`src/rtl/scazator_serial_if.sv`:
```
// scazator_serial_if -- bundle of the serial subtractor's request and result
// signals.
//   N         : operand width in bits
//   start     : request a subtraction (sampled on rising clk)
//   A, B, Bin : minuend, subtrahend, borrow-in (captured with start)
//   busy      : operation in progress (RUN or DONE)
//   S_ser     : serial difference bit, LSB first; 0 when S_vld is low
//   S_vld     : S_ser is valid this cycle
//   D         : registered parallel difference
//   Bout      : registered borrow-out
//   V         : registered two's-complement overflow flag
//   done      : one-cycle pulse, D/Bout/V valid
//   fsm_state : current FSM state (0 IDLE, 1 RUN, 2 DONE), for observation
// Handshake: start is only accepted while busy is low. It is a level sampled on
// a rising edge; while busy is high it is ignored and not queued. done pulses
// once per accepted start, unless the operation was aborted by reset.
interface scazator_serial_if #(
  parameter int N = 8
);
  logic         start;
  logic [N-1:0] A;
  logic [N-1:0] B;
  logic         Bin;
  logic         busy;
  logic         S_ser;
  logic         S_vld;
  logic [N-1:0] D;
  logic         Bout;
  logic         V;
  logic         done;
  logic [1:0]   fsm_state;

  modport master (
    output start, A, B, Bin,
    input  busy, S_ser, S_vld, D, Bout, V, done, fsm_state
  );

  modport slave (
    input  start, A, B, Bin,
    output busy, S_ser, S_vld, D, Bout, V, done, fsm_state
  );
endinterface

```
`src/rtl/scazator_serial.sv`:
```
// scazator_serial -- bit-serial subtractor computing {Bout, D} = A - B - Bin.
// One difference bit is produced per cycle, LSB first, over N RUN cycles. The
// registered results are then presented with a one-cycle done pulse.
//   clk   : clock, rising edge
//   rst_n : asynchronous active-low reset
//   bus   : scazator_serial_if slave modport (request, serial and parallel results)
module scazator_serial #(
  parameter int N = 8
) (
  input  logic               clk,
  input  logic               rst_n,
  scazator_serial_if.slave   bus
);

  localparam int CW = $clog2(N);

  typedef enum logic [1:0] {
    IDLE = 2'd0,
    RUN  = 2'd1,
    DONE = 2'd2
  } state_t;

  state_t        state, state_nxt;
  logic [N-1:0]  ra, ra_nxt;
  logic [N-1:0]  rb, rb_nxt;
  logic          br, br_nxt;
  logic [CW-1:0] cnt, cnt_nxt;
  logic          msb_a, msb_a_nxt;
  logic          msb_b, msb_b_nxt;
  logic [N-1:0]  d_q, d_nxt;
  logic          bout_q, bout_nxt;
  logic          v_q, v_nxt;

  logic          diff_bit;
  logic          borrow;

  // Full subtractor on the current LSBs.
  assign diff_bit = ra[0] ^ rb[0] ^ br;
  assign borrow   = (~ra[0] & rb[0]) | (~ra[0] & br) | (rb[0] & br);

  always_ff @(posedge clk or negedge rst_n) begin
    if (!rst_n) begin
      state  <= IDLE;
      ra     <= '0;
      rb     <= '0;
      br     <= 1'b0;
      cnt    <= '0;
      msb_a  <= 1'b0;
      msb_b  <= 1'b0;
      d_q    <= '0;
      bout_q <= 1'b0;
      v_q    <= 1'b0;
    end else begin
      state  <= state_nxt;
      ra     <= ra_nxt;
      rb     <= rb_nxt;
      br     <= br_nxt;
      cnt    <= cnt_nxt;
      msb_a  <= msb_a_nxt;
      msb_b  <= msb_b_nxt;
      d_q    <= d_nxt;
      bout_q <= bout_nxt;
      v_q    <= v_nxt;
    end
  end

  always_comb begin
    state_nxt = state;
    ra_nxt    = ra;
    rb_nxt    = rb;
    br_nxt    = br;
    cnt_nxt   = cnt;
    msb_a_nxt = msb_a;
    msb_b_nxt = msb_b;
    d_nxt     = d_q;
    bout_nxt  = bout_q;
    v_nxt     = v_q;

    unique case (state)
      IDLE: begin
        if (bus.start) begin
          state_nxt = RUN;
          ra_nxt    = bus.A;
          rb_nxt    = bus.B;
          br_nxt    = bus.Bin;
          cnt_nxt   = '0;
          msb_a_nxt = bus.A[N-1];
          msb_b_nxt = bus.B[N-1];
        end
      end
      RUN: begin
        // ra doubles as the result register: the minuend bit consumed each
        // cycle frees its MSB slot for the new difference bit. After N shifts
        // ra holds the complete difference.
        ra_nxt  = {diff_bit, ra[N-1:1]};
        rb_nxt  = {1'b0, rb[N-1:1]};
        br_nxt  = borrow;
        cnt_nxt = cnt + CW'(1);
        if (cnt == CW'(N - 1)) begin
          state_nxt = DONE;
          // The last difference bit is the MSB of D.
          d_nxt     = {diff_bit, ra[N-1:1]};
          bout_nxt  = borrow;
          v_nxt     = (msb_a ^ msb_b) & (msb_a ^ diff_bit);
        end
      end
      DONE: begin
        state_nxt = IDLE;
      end
      default: begin
        state_nxt = IDLE;
      end
    endcase
  end

  assign bus.busy      = (state != IDLE);
  assign bus.S_vld     = (state == RUN);
  assign bus.S_ser     = (state == RUN) & diff_bit;
  assign bus.done      = (state == DONE);
  assign bus.D         = d_q;
  assign bus.Bout      = bout_q;
  assign bus.V         = v_q;
  assign bus.fsm_state = state;

endmodule

```
`src/flat_wrapper.sv`:
```
// flat-port wrapper written by rule: the top's interface ports become plain ports
module scazator_serial_flat 
#(
  parameter int N = 8
)
  (clk, rst_n, bus_start, bus_A, bus_B, bus_Bin, bus_busy, bus_S_ser, bus_S_vld, bus_D, bus_Bout, bus_V, bus_done, bus_fsm_state);
  scazator_serial_if #(.N(N)) bus_i ();
  input  logic clk;
  input  logic rst_n;
  input wire logic [$bits(bus_i.start)-1:0] bus_start;
  input wire logic [$bits(bus_i.A)-1:0] bus_A;
  input wire logic [$bits(bus_i.B)-1:0] bus_B;
  input wire logic [$bits(bus_i.Bin)-1:0] bus_Bin;
  output wire logic [$bits(bus_i.busy)-1:0] bus_busy;
  output wire logic [$bits(bus_i.S_ser)-1:0] bus_S_ser;
  output wire logic [$bits(bus_i.S_vld)-1:0] bus_S_vld;
  output wire logic [$bits(bus_i.D)-1:0] bus_D;
  output wire logic [$bits(bus_i.Bout)-1:0] bus_Bout;
  output wire logic [$bits(bus_i.V)-1:0] bus_V;
  output wire logic [$bits(bus_i.done)-1:0] bus_done;
  output wire logic [$bits(bus_i.fsm_state)-1:0] bus_fsm_state;
  assign bus_i.start = bus_start;
  assign bus_i.A = bus_A;
  assign bus_i.B = bus_B;
  assign bus_i.Bin = bus_Bin;
  assign bus_busy = bus_i.busy;
  assign bus_S_ser = bus_i.S_ser;
  assign bus_S_vld = bus_i.S_vld;
  assign bus_D = bus_i.D;
  assign bus_Bout = bus_i.Bout;
  assign bus_V = bus_i.V;
  assign bus_done = bus_i.done;
  assign bus_fsm_state = bus_i.fsm_state;
  scazator_serial #(.N(N)) u_core (.clk(clk), .rst_n(rst_n), .bus(bus_i));
endmodule
```
`config.mk`:
```
export PLATFORM = asap7
export DESIGN_NAME = scazator_serial_flat
export DESIGN_NICKNAME = d
export VERILOG_FILES = /design/src/rtl/scazator_serial_if.sv /design/src/rtl/scazator_serial.sv /design/src/flat_wrapper.sv
export SDC_FILE = /design/constraint.sdc
export NUM_CORES = 1
export LEC_CHECK = 0
export BUFFER_PORTS_ARGS = -buffer_cell BUFx2_ASAP7_75t_R
export CAP_MARGIN = 0
export CORE_ASPECT_RATIO = 1.4
export CORE_UTILIZATION = 56
export CORNER = TC
export CTS_CLUSTER_SIZE = 8
export DETAILED_ROUTE_END_ITERATION = 12
export GPL_ROUTABILITY_DRIVEN = 0
export HOLD_SLACK_MARGIN = 5.0
export PLACE_DENSITY_LB_ADDON = 0.25
export SLEW_MARGIN = 10
export SYNTH_ARGS = -nofsm -noshare
export SYNTH_HDL_FRONTEND = slang
export SYNTH_SLANG_ARGS = --single-unit
export TNS_END_PERCENT = 5
```
`constraint.sdc`:
```
# times in ps, capacitances in fF
create_clock -name clk -period 340 [get_ports clk]
set_input_delay 68 -clock clk [delete_from_list [all_inputs] [get_ports clk]]
set_output_delay 68 -clock clk [all_outputs]
set_load 2 [all_outputs]
```
### Yosys cells after proc, flatten, opt, wreduce, memory -nomap -nowiden

Index checks and enable logic that the tools add are counted.

| word-level totals | value |
|---|---|
| flip-flop bits (word level) | 34 |
| bits in latches | 0 |
| memory bits (writable) | 0 |
| memory bits (read-only) | 0 |
| input bits | 20 |
| output and inout port bits | 16 |
| logic and storage cells | 46 |
| memories kept | 0 |

| cells by class | value |
|---|---|
| add/sub/neg operators | 1 |
| multipliers | 0 |
| div/mod/pow operators | 0 |
| order comparisons | 0 |
| equal/unequal tests | 5 |
| shifts and indexed selects | 0 |
| multiplexer cells | 11 |
| bitwise operators | 12 |
| reduce and logical (&&, ||, !) cells | 7 |

Operators by type and width:

| kind | number |
|---|---|
| 8-bit one-hot mux with 2 select lines | 2 |
| 8-bit 2-to-1 mux | 2 |
| 2-bit AND reduction | 4 |
| 3-bit one-hot mux with 2 select lines | 1 |
| 1-bit bitwise AND | 5 |
| 2-bit 2-to-1 mux | 2 |
| 2-bit one-hot mux with 2 select lines | 1 |
| 2-bit nonzero test | 2 |
| 1-bit XOR | 4 |
| 3-bit by 1-bit adder with 3-bit output (second input constant) | 1 |
| 3-bit == test (second input constant) | 1 |
| 3-bit 2-to-1 mux | 1 |
| 2-bit by 1-bit == test with 1-bit output (second input constant) | 1 |
| 2-bit == test (second input constant) | 1 |
| 2-bit zero test | 1 |
| 2-bit by 1-bit != test with 1-bit output (second input constant) | 1 |
| 2-bit != test (second input constant) | 1 |
| 1-bit bitwise OR | 2 |
| 1-bit one-hot mux with 2 select lines | 1 |
| 1-bit 2-to-1 mux | 1 |
| 1-bit NOT | 1 |

### Depth between registers and ports, before layout

Gate-level depths: netlist of the first run.

| logic depth | value |
|---|---|
| word-level depth | 5 |
| gate-level depth with buffers | 6 |
| depth with buffers taken out | 5 |

### Worst setup path after synthesis of the first run

Ideal clock, no wire load.

| timing | value |
|---|---|
| path type | reg-to-output |
| start | reg u_core.rb[0] |
| end | out bus_S_ser |
| data arrival time | 221.8 ps |
| required time | 272.0 ps |
| setup slack | 50.2 ps |
| cell stages (with the launch flop) | 4 |
| path buffers | 0 |
| cell sequence | DFFASRHQNx1 > INVx1 > FAx1 > AND3x1 |

| on the way | value |
|---|---|
| cells in the longest elaborated chain, start to end | 3 |

Ends and longest elaborated chain:

| what | RTL line | RTL |
|---|---|---|
| start, declared | scazator_serial.sv:25 | `logic [N-1:0] rb, rb_nxt;` |
| start signal, assigned | scazator_serial.sv:56 | `rb <= rb_nxt;` |
| 1-bit XOR (2 in series) | scazator_serial.sv:38 | `assign diff_bit = ra[0] ^ rb[0] ^ br;` |
| via u_core.diff_bit | scazator_serial.sv:34 | `logic diff_bit;` |
| 1-bit bitwise AND | scazator_serial.sv:118 | `assign bus.S_ser = (state == RUN) & diff_bit;` |
| end, declared | flat_wrapper.sv:15 | `output wire logic [$bits(bus_i.S_ser)-1:0] bus_S_ser;` |

The timed path passes the listed nets, and every way through them passes these cells.

### Worst setup path after layout of the first run

| timing | value |
|---|---|
| start | reg u_core.state[0] (netlist: u_core.bus.fsm_state[0]) |
| end | out bus_S_vld |

| on the way | value |
|---|---|
| cells in the longest elaborated chain, start to end | 1 |

Ends and longest elaborated chain:

| what | RTL line | RTL |
|---|---|---|
| start, declared | scazator_serial.sv:23 | `state_t state, state_nxt;` |
| start signal, assigned | scazator_serial.sv:54 | `state <= state_nxt;` |
| 2-bit by 1-bit == test with 1-bit output | scazator_serial.sv:117 | `assign bus.S_vld = (state == RUN);` |
| end, declared | flat_wrapper.sv:16 | `output wire logic [$bits(bus_i.S_vld)-1:0] bus_S_vld;` |

Every way passes these cells.

==> impl_metrics.py, run 1 <==
metrics = {
    "floorplan": {
        "rows": 29,
        "pin_count": 36,
        "die_outline_height_um": 10.02,
        "die_x_um": 7.730,
        "initial_util_pct": 58.00,
        "floorplan.die_area_um2": 77.47,
        "core_area_um2": 44.40,
    },
    "global_route": {
        "first_global_vias": 1678,
        "maximum_number_of_pins_on_one_net_before_global_route_repair": 35,
        "grt_pass1_wl_um": 711,
        "global_route.overflow_total": 0,
        "total_grt_usage_pct": 7.218,
    },
    "logic_synthesis": {
        "postSynthRegisterBits": 34,
        "syn-cell-area_um2": 25.75,
        "netlist_instances": 171,
        "synth_async_sr_flop_share_pct": 100.0,
        "synth_top_cell_by_area": "DFFASRHQNx1_ASAP7_75t_R",
        "post_synth.cell_area_avg_um2": 0.1506,
        "synth.top_cells.by_area": "DFFASRHQNx1_ASAP7_75t_R (50%), AOI21x1_ASAP7_75t_R (6.3%), OA211x2_ASAP7_75t_R (6.3%), OR3x1_ASAP7_75t_R (5.1%), INVx1_ASAP7_75t_R (4.8%)",
        "yosysUniqueCellTypes": 28,
        "yosysSeqAreaShare_pct": 50.06,
        "ys_warn_count": 1,
        "yosysTopAreaCellShare_pct": 50.06,
        "ys_dominant_reg_cell": "DFFASRHQNx1_ASAP7_75t_R",
    },
    "sta": {
        "clock_skew_ps": 4.825,
        "fin_crit_sh_pct": 94.27,
        "fmaxAchievable_mhz": 3120,
        "slew-limit-headroom_pct": 52.84,
        "finalSetupViolations": 0,
        "hold-worst-slack_ps": 32.99,
        "setup_repair_after_global_routing_missed_its_margin": "false",
        "finalSetupTns_ps": 0,
        "drv_slew": 0,
        "finalHoldViolations": 0,
        "timing.final.crit_period_ps": 320.5,
        "worstMarginPinSlew_ps": 150.9,
    },
    "cts": {
        "cts.repair.resized": 0,
        "cts_max_level": 2,
        "clockBufferDepth": 2,
        "tritoncts": "built",
        "clock_sinks": 34,
        "cts_inserted_buffers": 5,
        "cts_setup_buffers": 0,
        "clk_latency_ps": 52,
        "cts-hold-fix-buffers": 0,
        "clock_transition_at_path_regs_ps": 33,
        "cell_at_the_root_of_the_clock_tree": "BUFx2_ASAP7_75t_R",
    },
    "power_and_ir_drop": {
        "p_sw_share_pct": 38.37,
        "finalPower_w": 0.0006979,
        "combinationalPowerShare_pct": 51.7,
        "sequential_share_of_power_pct": 37.1,
        "p_int_w": 0.0004301,
        "clockPowerShare_pct": 11.2,
        "p_switching_w": 0.0002678,
        "power.leakage_nw": 19.75,
        "power_density_nw_per_um2": 22190,
        "ir_worst_vdd_uv": 8360,
    },
    "cells_and_area": {
        "n_antenna_cell": 0,
        "syn_to_final_growth_pct": 22.14,
        "commonest_cells_after_routing_fill_and_taps_aside": "BUFx2_ASAP7_75t_R (41), DFFASRHQNx1_ASAP7_75t_R (34), TIEHIx1_ASAP7_75t_R (34)",
        "nets": 262,
        "final_layout_size_suffix_gt1_share_pct": 33.88,
        "fin_util_pct": 70.84,
        "mostFrequentLayoutCell": "BUFx2_ASAP7_75t_R",
    },
    "critical_path": {
        "worstSetupStartpointType": "flip-flop",
        "r2r_setup_slack_ps": 85,
        "path_depth": 4,
        "worstReg2RegEnd": "u_core.bus.V",
        "crit_required_ps": 272,
        "criticalPathCategory": "flip-flop to primary output",
        "crit_buf_inv": 3,
        "critPathMaxStageDelay_ps": 93,
        "critical-path-top-delay-family": "flip-flops",
        "critPathLaunch": "u_core.bus.fsm_state[0]",
        "cp.arrival_ps": 253,
        "end_kind": "primary output",
        "timing.critical_path.fanout_max": 16,
        "critical_path.cell_chain": "INVx3 > NAND2x2 > INVx2 > BUFx2",
        "r2r.worst_path.cells": 6,
        "worstSetupEndpoint": "bus_S_vld",
        "ff_to_ff_start": "u_core.rb[0]",
        "crit_path_top_delay_cell": "DFFASRHQNx1_ASAP7_75t_R",
    },
    "outcome": {
        "status": "finished, final reports clean",
    },
    "placed_design": {
        "port_buffers": 35,
        "detailed_place_hpwl_um": 317.3,
    },
    "route": {
        "drt-pass1-iter-count": 2,
        "drc": 0,
        "drt_wl_total_um": 429,
        "vias_per_cell": 5.823,
        "dr_total_vias": 1747,
        "detail_route.iter0.violations": 23,
        "route.detailed.wl_per_inst_um": 1.430,
        "drt.antenna.violating_nets": 0,
    },
    "run": {
        "drv.max_cap_violation_count": 0,
    },
    "worst_hold_path": {
        "hold_depth": 2,
        "holdCritPathClass": "input port to flip-flop",
    },
}
layer usage:
layer  part of all wire [%]  track usage (%)  wire length, um  up-vias
M3                       49            14.31              212      100
M6                        0                0                0        0
M4                       11            3.127               47       25
M5                      5.4            3.332               23        0
M7                        0                0                0        -
M1                        -                -                -      668
M2                       34            14.75              145      954
through the flow:
step                      std cells  setup slack (ps)  area, um2
after CTS                       300             19.19      31.45
after floorplan                 204             50.15      27.19
after global placement          292             82.28      30.63
after detailed placement        292             80.51      30.63
after global routing            300             7.668      31.45
final                           300             19.47      31.45
power by group through the flow:
| stage | clock (W) | combinational (W) | sequential [W] |
|---|---|---|---|
| 2_1_floorplan | 0 | 0.000320 | 0.000251 |
| 3_3_place_gp | 0 | 0.000358 | 0.000262 |
| 3_5_place_dp | 0 | 0.000363 | 0.000263 |
| 4_1_cts | 0.0000788 | 0.000364 | 0.000259 |
| 5_1_grt | 0.0000821 | 0.000379 | 0.000262 |
| 6_report | 0.0000784 | 0.000361 | 0.000259 |
worst reg2reg max path: cells and delay by family, from the launching register on:
kind / cells / stage delay, ps
simple gates: 2 / 41
compound gates: 1 / 21
buf+inv: 2 / 53
flops: 1 / 69
fa+ha+maj: 1 / 57
sequential cells by signal (all words and copies together) (netlist names):
| register | count |
|---|---|
| u_core.cnt | 3 |
| u_core.br | 1 |
| u_core.msb_b | 1 |
| u_core.bus.Bout | 1 |
| u_core.bus.D | 8 |
| u_core.msb_a | 1 |
| u_core.bus.fsm_state | 2 |
| u_core.bus.V | 1 |
| u_core.rb | 8 |
| u_core.ra | 8 |
kinds of logic (layout without fill, tap and decap cells):
group / count (synthesis) / after routing / share of synthesized area [%]
and+or+nand+nor: 40 / 40 / 14.55
DFF: 34 / 34 / 50.06
AOI/OAI and AO/OA: 54 / 54 / 23.56
buffers and inverters: 41 / 79 / 10.87
adders and majority gates: 1 / 1 / 0.7928
other: 1 / 34 / 0.1699
worst min-delay path by stage:
stage,startpoint,to
after detailed placement,u_core.br,u_core.br
after global placement,u_core.br,u_core.br
after global routing,bus_A[7],u_core.msb_a
final,bus_A[7],u_core.msb_a
after CTS,bus_A[7],u_core.msb_a
after floorplan,rst_n,u_core.br
area by class of cell:
| class | count | area, um2 |
|---|---|---|
| multi-input cells | 95 | 10.02 |
| clock buffers | 8 | 0.8165 |
| well taps | 58 | 1.691 |
| tie cells | 34 | 1.487 |
| repair buffers | 39 | 2.901 |
| fillers | 251 | 12.95 |
| flip-flops and latches | 34 | 12.89 |
| inverters | 32 | 1.648 |
cells in the mapped netlist, types with 2 or more instances:
cell type                instances
NAND2x1_ASAP7_75t_R             12
AOI22x1_ASAP7_75t_R              2
INVx8_ASAP7_75t_R                2
OAI21x1_ASAP7_75t_R              6
OA21x2_ASAP7_75t_R              12
AO21x1_ASAP7_75t_R               5
BUFx6f_ASAP7_75t_R               3
BUFx3_ASAP7_75t_R                3
AOI21x1_ASAP7_75t_R             14
NOR2x1_ASAP7_75t_R               2
AND3x1_ASAP7_75t_R               3
OR4x1_ASAP7_75t_R                2
INVx1_ASAP7_75t_R               28
DFFASRHQNx1_ASAP7_75t_R         34
OA211x2_ASAP7_75t_R             14
AND2x2_ASAP7_75t_R               3
OR3x1_ASAP7_75t_R               15
(Power assumes the default switching activity.)
==> run 2: changes to the inputs <==
- CTS_CLUSTER_SIZE: 8 -> 20
- RECOVER_POWER: default -> 100
==> run 2 against run 1 <==
Sequential share of layout area grew 0.27 points. Global-route usage is the same. Die area unchanged. First-iteration DRC count grew 35%. Cell count is the same. Via count rose by 0.63%. Hold slack better by 0.15 ps. Largest cell class unchanged. Sequential power about the same. Critical path depth rose by 2. Clock skew is 0.12 ps lower.
==> impl_metrics.py, run 2 (same netlist as run 1, synthesis figures left out) <==
metrics = {
    "power_and_ir_drop": {
        "power_density_nw_per_um2": 22140,
        "finalPower_w": 0.0006917,
        "p_sw_share_pct": 38.38,
        "p_int_w": 0.0004262,
        "clockPowerShare_pct": 11.3,
        "sequential_share_of_power_pct": 37.4,
        "combinationalPowerShare_pct": 51.3,
        "p_switching_w": 0.0002655,
        "power.leakage_nw": 19.17,
        "ir_worst_vdd_uv": 8244,
    },
    "floorplan": {
        "die_outline_height_um": 10.02,
        "die_x_um": 7.730,
        "core_area_um2": 44.40,
        "floorplan.die_area_um2": 77.47,
        "initial_util_pct": 58.00,
        "rows": 29,
        "pin_count": 36,
    },
    "sta": {
        "finalHoldViolations": 0,
        "clock_skew_ps": 4.702,
        "slew-limit-headroom_pct": 52.30,
        "hold-worst-slack_ps": 33.15,
        "fmaxAchievable_mhz": 3096,
        "finalSetupViolations": 0,
        "drv_slew": 0,
        "finalSetupTns_ps": 0,
        "timing.final.crit_period_ps": 323.0,
        "setup_repair_after_global_routing_missed_its_margin": "false",
        "fin_crit_sh_pct": 95.01,
        "worstMarginPinSlew_ps": 152.6,
    },
    "outcome": {
        "status": "finished, final reports clean",
    },
    "critical_path": {
        "ff_to_ff_start": "u_core.bus.fsm_state[1]",
        "timing.critical_path.fanout_max": 19,
        "crit_path_top_delay_cell": "DFFASRHQNx1_ASAP7_75t_R",
        "crit_required_ps": 380,
        "r2r.worst_path.cells": 6,
        "criticalPathCategory": "flip-flop to flip-flop",
        "end_kind": "flip-flop",
        "critical_path.cell_chain": "BUFx2 > INVx8 > OR2x4 > INVx1 > AND2x2 > AO21x1",
        "critical-path-top-delay-family": "buffers and inverters",
        "cp.arrival_ps": 363,
        "worstSetupStartpointType": "flip-flop",
        "crit_buf_inv": 3,
        "r2r_setup_slack_ps": 17,
        "worstReg2RegEnd": "u_core.bus.D[7]",
        "critPathMaxStageDelay_ps": 74,
    },
    "route": {
        "routedLengthm2_um": 145,
        "wire_length_on_m4_um": 48,
        "drc": 0,
        "dr_total_vias": 1758,
        "vias_per_cell": 5.860,
        "detail_route.iter0.violations": 31,
        "route.detailed.wl_per_inst_um": 1.433,
        "drt-pass1-iter-count": 2,
        "drt.antenna.violating_nets": 0,
        "route.m3.wl_um": 212,
        "drt_wl_total_um": 430,
    },
    "placed_design": {
        "dp_cells": 292,
        "detailed_place_hpwl_um": 317.3,
        "port_buffers": 35,
    },
    "cts": {
        "cts_setup_buffers": 0,
        "cts_max_level": 2,
        "clk_latency_ps": 52,
        "cell_at_the_root_of_the_clock_tree": "BUFx2_ASAP7_75t_R",
        "cts_inserted_buffers": 5,
        "clockBufferDepth": 2,
        "tritoncts": "built",
        "cts-hold-fix-buffers": 0,
        "cts.repair.resized": 0,
        "clock_transition_at_path_regs_ps": 32,
        "clock_sinks": 34,
    },
    "global_route": {
        "global_route.overflow_total": 0,
        "maximum_number_of_pins_on_one_net_before_global_route_repair": 35,
        "first_global_vias": 1678,
        "total_grt_usage_pct": 7.218,
        "grt_pass1_wl_um": 711,
    },
    "cells_and_area": {
        "final_layout_size_suffix_gt1_share_pct": 33.47,
        "mostFrequentLayoutCell": "BUFx2_ASAP7_75t_R",
        "syn_to_final_growth_pct": 21.35,
        "nets": 262,
        "layoutNonFillerInstCount": 300,
        "commonest_cells_after_routing_fill_and_taps_aside": "BUFx2_ASAP7_75t_R (44), DFFASRHQNx1_ASAP7_75t_R (34), TIEHIx1_ASAP7_75t_R (34)",
        "n_fill_cell": 256,
        "n_antenna_cell": 0,
        "fin_util_pct": 70.38,
    },
    "worst_hold_path": {
        "whs_endpoint": "u_core.msb_a",
        "hold_depth": 2,
        "hold_path.startpoint": "bus_A[7]",
        "holdCritPathClass": "input port to flip-flop",
    },
    "run": {
        "drv.max_cap_violation_count": 0,
    },
}
[run 2: cell types whose count changed in the layout (fill, tap and decap cells not counted)]
cell and change:
INVx8_ASAP7_75t_R -1, INVx1_ASAP7_75t_R +1, BUFx2_ASAP7_75t_R +3, BUFx3_ASAP7_75t_R -3, OR2x6_ASAP7_75t_R -1, OR2x4_ASAP7_75t_R +1
[run 2: power groups by stage]
stage               logic [W]  registers (W)  clock network, W
detailed placement   0.000363       0.000263                 0
finish               0.000355       0.000259         0.0000784
floorplan            0.000320       0.000251                 0
global placement     0.000358       0.000262                 0
global route         0.000373       0.000262         0.0000821
CTS                  0.000364       0.000259         0.0000788
[run 2: final cells by class]
type	count	area (um2)	share of cell area [%]
Timing Repair Buffer	39	2.858	9.146
Multi-Input combinational cell	95	9.958	31.87
Sequential cell	34	12.89	41.25
Inverter	32	1.545	4.946
Clock buffer	8	0.8165	2.613
Tie cell	34	1.487	4.760
Tap cell	58	1.691	5.413
[run 2: metal layers]
layer	vias up	track usage (%)	share of wire, %
M7	-	0	0
M6	0	0	0
M5	0	3.332	5.3
M4	25	3.127	11
M3	98	14.31	49
M2	966	14.75	34
M1	669	-	-
[run 2: per-stage QoR]
stage,instance area (um2),worst slack (ps)
finish,31.24,16.97
global route,31.24,7.668
CTS,31.45,19.19
detailed placement,30.63,80.51
global placement,30.63,82.28
floorplan,27.19,50.15
[run 2: worst reg2reg max path: stages, from the launching register on]
cell	delay [ps]
DFFASRHQNx1_ASAP7_75t_R	74
BUFx2_ASAP7_75t_R	49
INVx8_ASAP7_75t_R	21
OR2x4_ASAP7_75t_R	39
INVx1_ASAP7_75t_R	70
AND2x2_ASAP7_75t_R	42
AO21x1_ASAP7_75t_R	16
[run 2: how the worst max path moves through the flow]
stage	cells after the start	startpoint	endpoint	slack [ps]
after global placement	4	u_core.bus.fsm_state[0]	bus_S_vld	82
after floorplan	3	u_core.rb[0]	bus_S_ser	50
after CTS	4	u_core.bus.fsm_state[0]	bus_S_vld	19
after global routing	4	u_core.bus.fsm_state[0]	bus_S_vld	8
final	6	u_core.bus.fsm_state[1]	u_core.bus.D[7]	17
after detailed placement	4	u_core.bus.fsm_state[0]	bus_S_vld	81
==> run 3: changes to the inputs <==
- ABC_AREA: default -> 1
- CORE_UTILIZATION: 56 -> 57
==> run 3 against run 2 <==
Global-route usage barely moved. Hold slack improved by 0.46 ps. Area after synthesis rose by 9.5%. Clock power fell by 23%. Via count fell by 0.40%. Combinational power rose by 11%. Non-clock buffer count rose by 3. Utilization fell by 0.47 points. Highest routed layer unchanged.
==> impl_metrics.py, run 3 <==
metrics = {
    "outcome": {
        "status": "finished, final reports clean",
    },
    "floorplan": {
        "die_x_um": 7.942,
        "floorplan.die_area_um2": 81.95,
        "initial_util_pct": 59.11,
        "rows": 30,
        "die_outline_height_um": 10.32,
        "pin_count": 36,
        "core_area_um2": 47.68,
    },
    "cells_and_area": {
        "postLayoutCellArea_um2": 33.33,
        "syn_to_final_growth_pct": 18.26,
        "commonest_cells_after_routing_fill_and_taps_aside": "BUFx2_ASAP7_75t_R (43), DFFASRHQNx1_ASAP7_75t_R (34), TIEHIx1_ASAP7_75t_R (34)",
        "mostFrequentLayoutCell": "BUFx2_ASAP7_75t_R",
        "final_layout_size_suffix_gt1_share_pct": 26.74,
        "n_fill_cell": 263,
        "n_antenna_cell": 0,
        "nets": 280,
        "layoutNonFillerInstCount": 318,
    },
    "global_route": {
        "first_global_vias": 1735,
        "maximum_number_of_pins_on_one_net_before_global_route_repair": 35,
        "total_grt_usage_pct": 7.231,
        "grt_pass1_wl_um": 758,
        "global_route.overflow_total": 0,
    },
    "route": {
        "route.detailed.wl_per_inst_um": 1.371,
        "dr_total_vias": 1751,
        "vias_per_cell": 5.506,
        "drt.antenna.violating_nets": 0,
        "detail_route.iter0.violations": 37,
        "drt_wl_total_um": 436,
        "drc": 0,
        "drt-pass1-iter-count": 2,
    },
    "logic_synthesis": {
        "synth_top_cell_by_area": "DFFASRHQNx1_ASAP7_75t_R",
        "postSynthRegisterBits": 34,
        "netlist_instances": 187,
        "netlist_top_cells_count": "DFFASRHQNx1_ASAP7_75t_R (34), OAI21x1_ASAP7_75t_R (26), AOI21x1_ASAP7_75t_R (22)",
        "yosysTopAreaCellShare_pct": 45.73,
        "yosysUniqueCellTypes": 25,
        "synth.top_cells.by_area": "DFFASRHQNx1_ASAP7_75t_R (46%), OAI21x1_ASAP7_75t_R (11%), AOI21x1_ASAP7_75t_R (9.1%), NOR2x1_ASAP7_75t_R (6.5%), NAND2x1_ASAP7_75t_R (5.9%)",
        "yosysSeqAreaShare_pct": 45.73,
        "post_synth.cell_area_avg_um2": 0.1507,
        "ys_warn_count": 1,
        "syn-cell-area_um2": 28.18,
        "ys_dominant_reg_cell": "DFFASRHQNx1_ASAP7_75t_R",
        "yosysMostFrequentCell": "DFFASRHQNx1_ASAP7_75t_R",
        "synth_async_sr_flop_share_pct": 100.0,
    },
    "power_and_ir_drop": {
        "power_density_nw_per_um2": 20860,
        "power.leakage_nw": 20.16,
        "ir_worst_vdd_uv": 9421,
        "finalPower_w": 0.0006952,
    },
    "sta": {
        "finalHoldViolations": 0,
        "finalSetupTns_ps": 0,
        "finalSetupViolations": 0,
        "fin_crit_sh_pct": 95.32,
        "slew-limit-headroom_pct": 39.07,
        "setup_repair_after_global_routing_missed_its_margin": "false",
        "fmaxAchievable_mhz": 3086,
        "clock_skew_ps": 4.589,
        "worstMarginPinSlew_ps": 195.0,
        "drv_slew": 0,
        "hold-worst-slack_ps": 33.61,
        "timing.final.crit_period_ps": 324.1,
    },
    "critical_path": {
        "critPathMaxStageDelay_ps": 66,
        "worstSetupStartpointType": "flip-flop",
        "crit_required_ps": 272,
        "criticalPathCategory": "flip-flop to primary output",
        "critical_path.cell_chain": "INVx2 > FAx1 > BUFx3 > NAND2x2 > INVx1 > BUFx2",
        "cp.arrival_ps": 256,
        "critical-path-top-delay-family": "buffers and inverters",
        "timing.critical_path.fanout_max": 2,
        "end_kind": "primary output",
        "crit_path_top_delay_cell": "DFFASRHQNx1_ASAP7_75t_R",
        "crit_buf_inv": 4,
    },
    "cts": {
        "cts_max_level": 2,
        "tritoncts": "built",
        "cell_at_the_root_of_the_clock_tree": "BUFx2_ASAP7_75t_R",
        "clock_transition_at_path_regs_ps": 29,
        "clk_latency_ps": 50,
        "cts_inserted_buffers": 5,
        "clockBufferDepth": 2,
        "clock_sinks": 34,
    },
    "placed_design": {
        "detailed_place_hpwl_um": 332.4,
        "post_dp_cell_area_um2": 32.94,
        "port_buffers": 35,
        "dp_cells": 309,
    },
    "worst_hold_path": {
        "holdCritPathClass": "input port to asynchronous set/reset pin",
    },
    "run": {
        "drv.max_cap_violation_count": 0,
    },
}
## run 3: cell types whose count changed after synthesis, moves of 4 or more
cell | before | now
OA21x2_ASAP7_75t_R | 12 | 1
INVx1_ASAP7_75t_R | 28 | 20
AO21x1_ASAP7_75t_R | 5 | 1
OAI21x1_ASAP7_75t_R | 6 | 26
NAND2x1_ASAP7_75t_R | 12 | 19
OR3x1_ASAP7_75t_R | 15 | 6
NOR2x1_ASAP7_75t_R | 2 | 21
OA211x2_ASAP7_75t_R | 14 | 0
AOI21x1_ASAP7_75t_R | 14 | 22
AND2x2_ASAP7_75t_R | 3 | 14
## run 3: cells by family (layout without fill, tap and decap cells)
| group | Yosys count | in the layout | synth area share (%) |
|---|---|---|---|
| AOI/OAI and AO/OA | 51 | 51 | 21.06 |
| xor gates and xnor gates | 1 | 1 | 0.5691 |
| adders and majority gates | 1 | 1 | 0.7243 |
| buffers and inverters | 33 | 71 | 9.415 |
| DFF | 34 | 34 | 45.73 |
| other | 1 | 34 | 0.1552 |
| and+or+nand+nor | 66 | 66 | 22.35 |
## run 3: final timing paths
path / endpoint / startpoint / slack, ps / cells past startpoint
worst max-delay path: bus_S_ser / u_core.rb[0] / 16 / 6
worst min-delay path: u_core.bus.V / rst_n / 34 / 1
worst max register to register: u_core.br / u_core.bus.fsm_state[0] / 28 / 6
worst min register to register: u_core.bus.D[6] / u_core.ra[7] / 54 / 1
max in group asynchronous: u_core.bus.D[5] / rst_n / 266 / 1
min in group clk: u_core.ra[5] / bus_A[5] / 36 / 3
## run 3: area by class of cell
cell class / instances / area [um2] / area share, %
tie cells: 34 / 1.487 / 4.462
flip-flops and latches: 34 / 12.89 / 38.67
repair buffers: 42 / 3.120 / 9.361
clock buffers: 6 / 0.5395 / 1.619
inverters: 23 / 1.137 / 3.412
multi-input cells: 119 / 12.41 / 37.23
well taps: 60 / 1.750 / 5.249
## run 3: power breakdown
group	switching, W	internal, W	total, W
Clock	0.0000352	0.0000249	0.0000601
Combinational	0.000232	0.000162	0.000395
Sequential	0.0000428	0.000198	0.000241
## run 3: through the flow
| stage | setup WS [ps] | util [%] |
|---|---|---|
| 6_report | 15.92 | 69.91 |
| 5_1_grt | 3.416 | 69.91 |
| 3_5_place_dp | 23.32 | 69.08 |
| 3_3_place_gp | 26.52 | 69.08 |
| 4_1_cts | 5.085 | 70.58 |
| 2_1_floorplan | 64.81 | - |
## run 3: timing repair
item	CTS	global route
setup buffers	2	1
resized for setup	0	2
hold buffers	0	0
endpoints found under the setup margin	1	1
pin swaps	1	1
## run 3: routing by layer
metal / routed length (um) / GRT usage (%) / vias up
M3: 231 / 14.43 / 84
M5: 20 / 3.130 / 0
M6: 0 / 0 / 0
M2: 142 / 14.75 / 950
M7: 0 / 0 / -
M4: 42 / 3.128 / 24
M1: - / - / 693
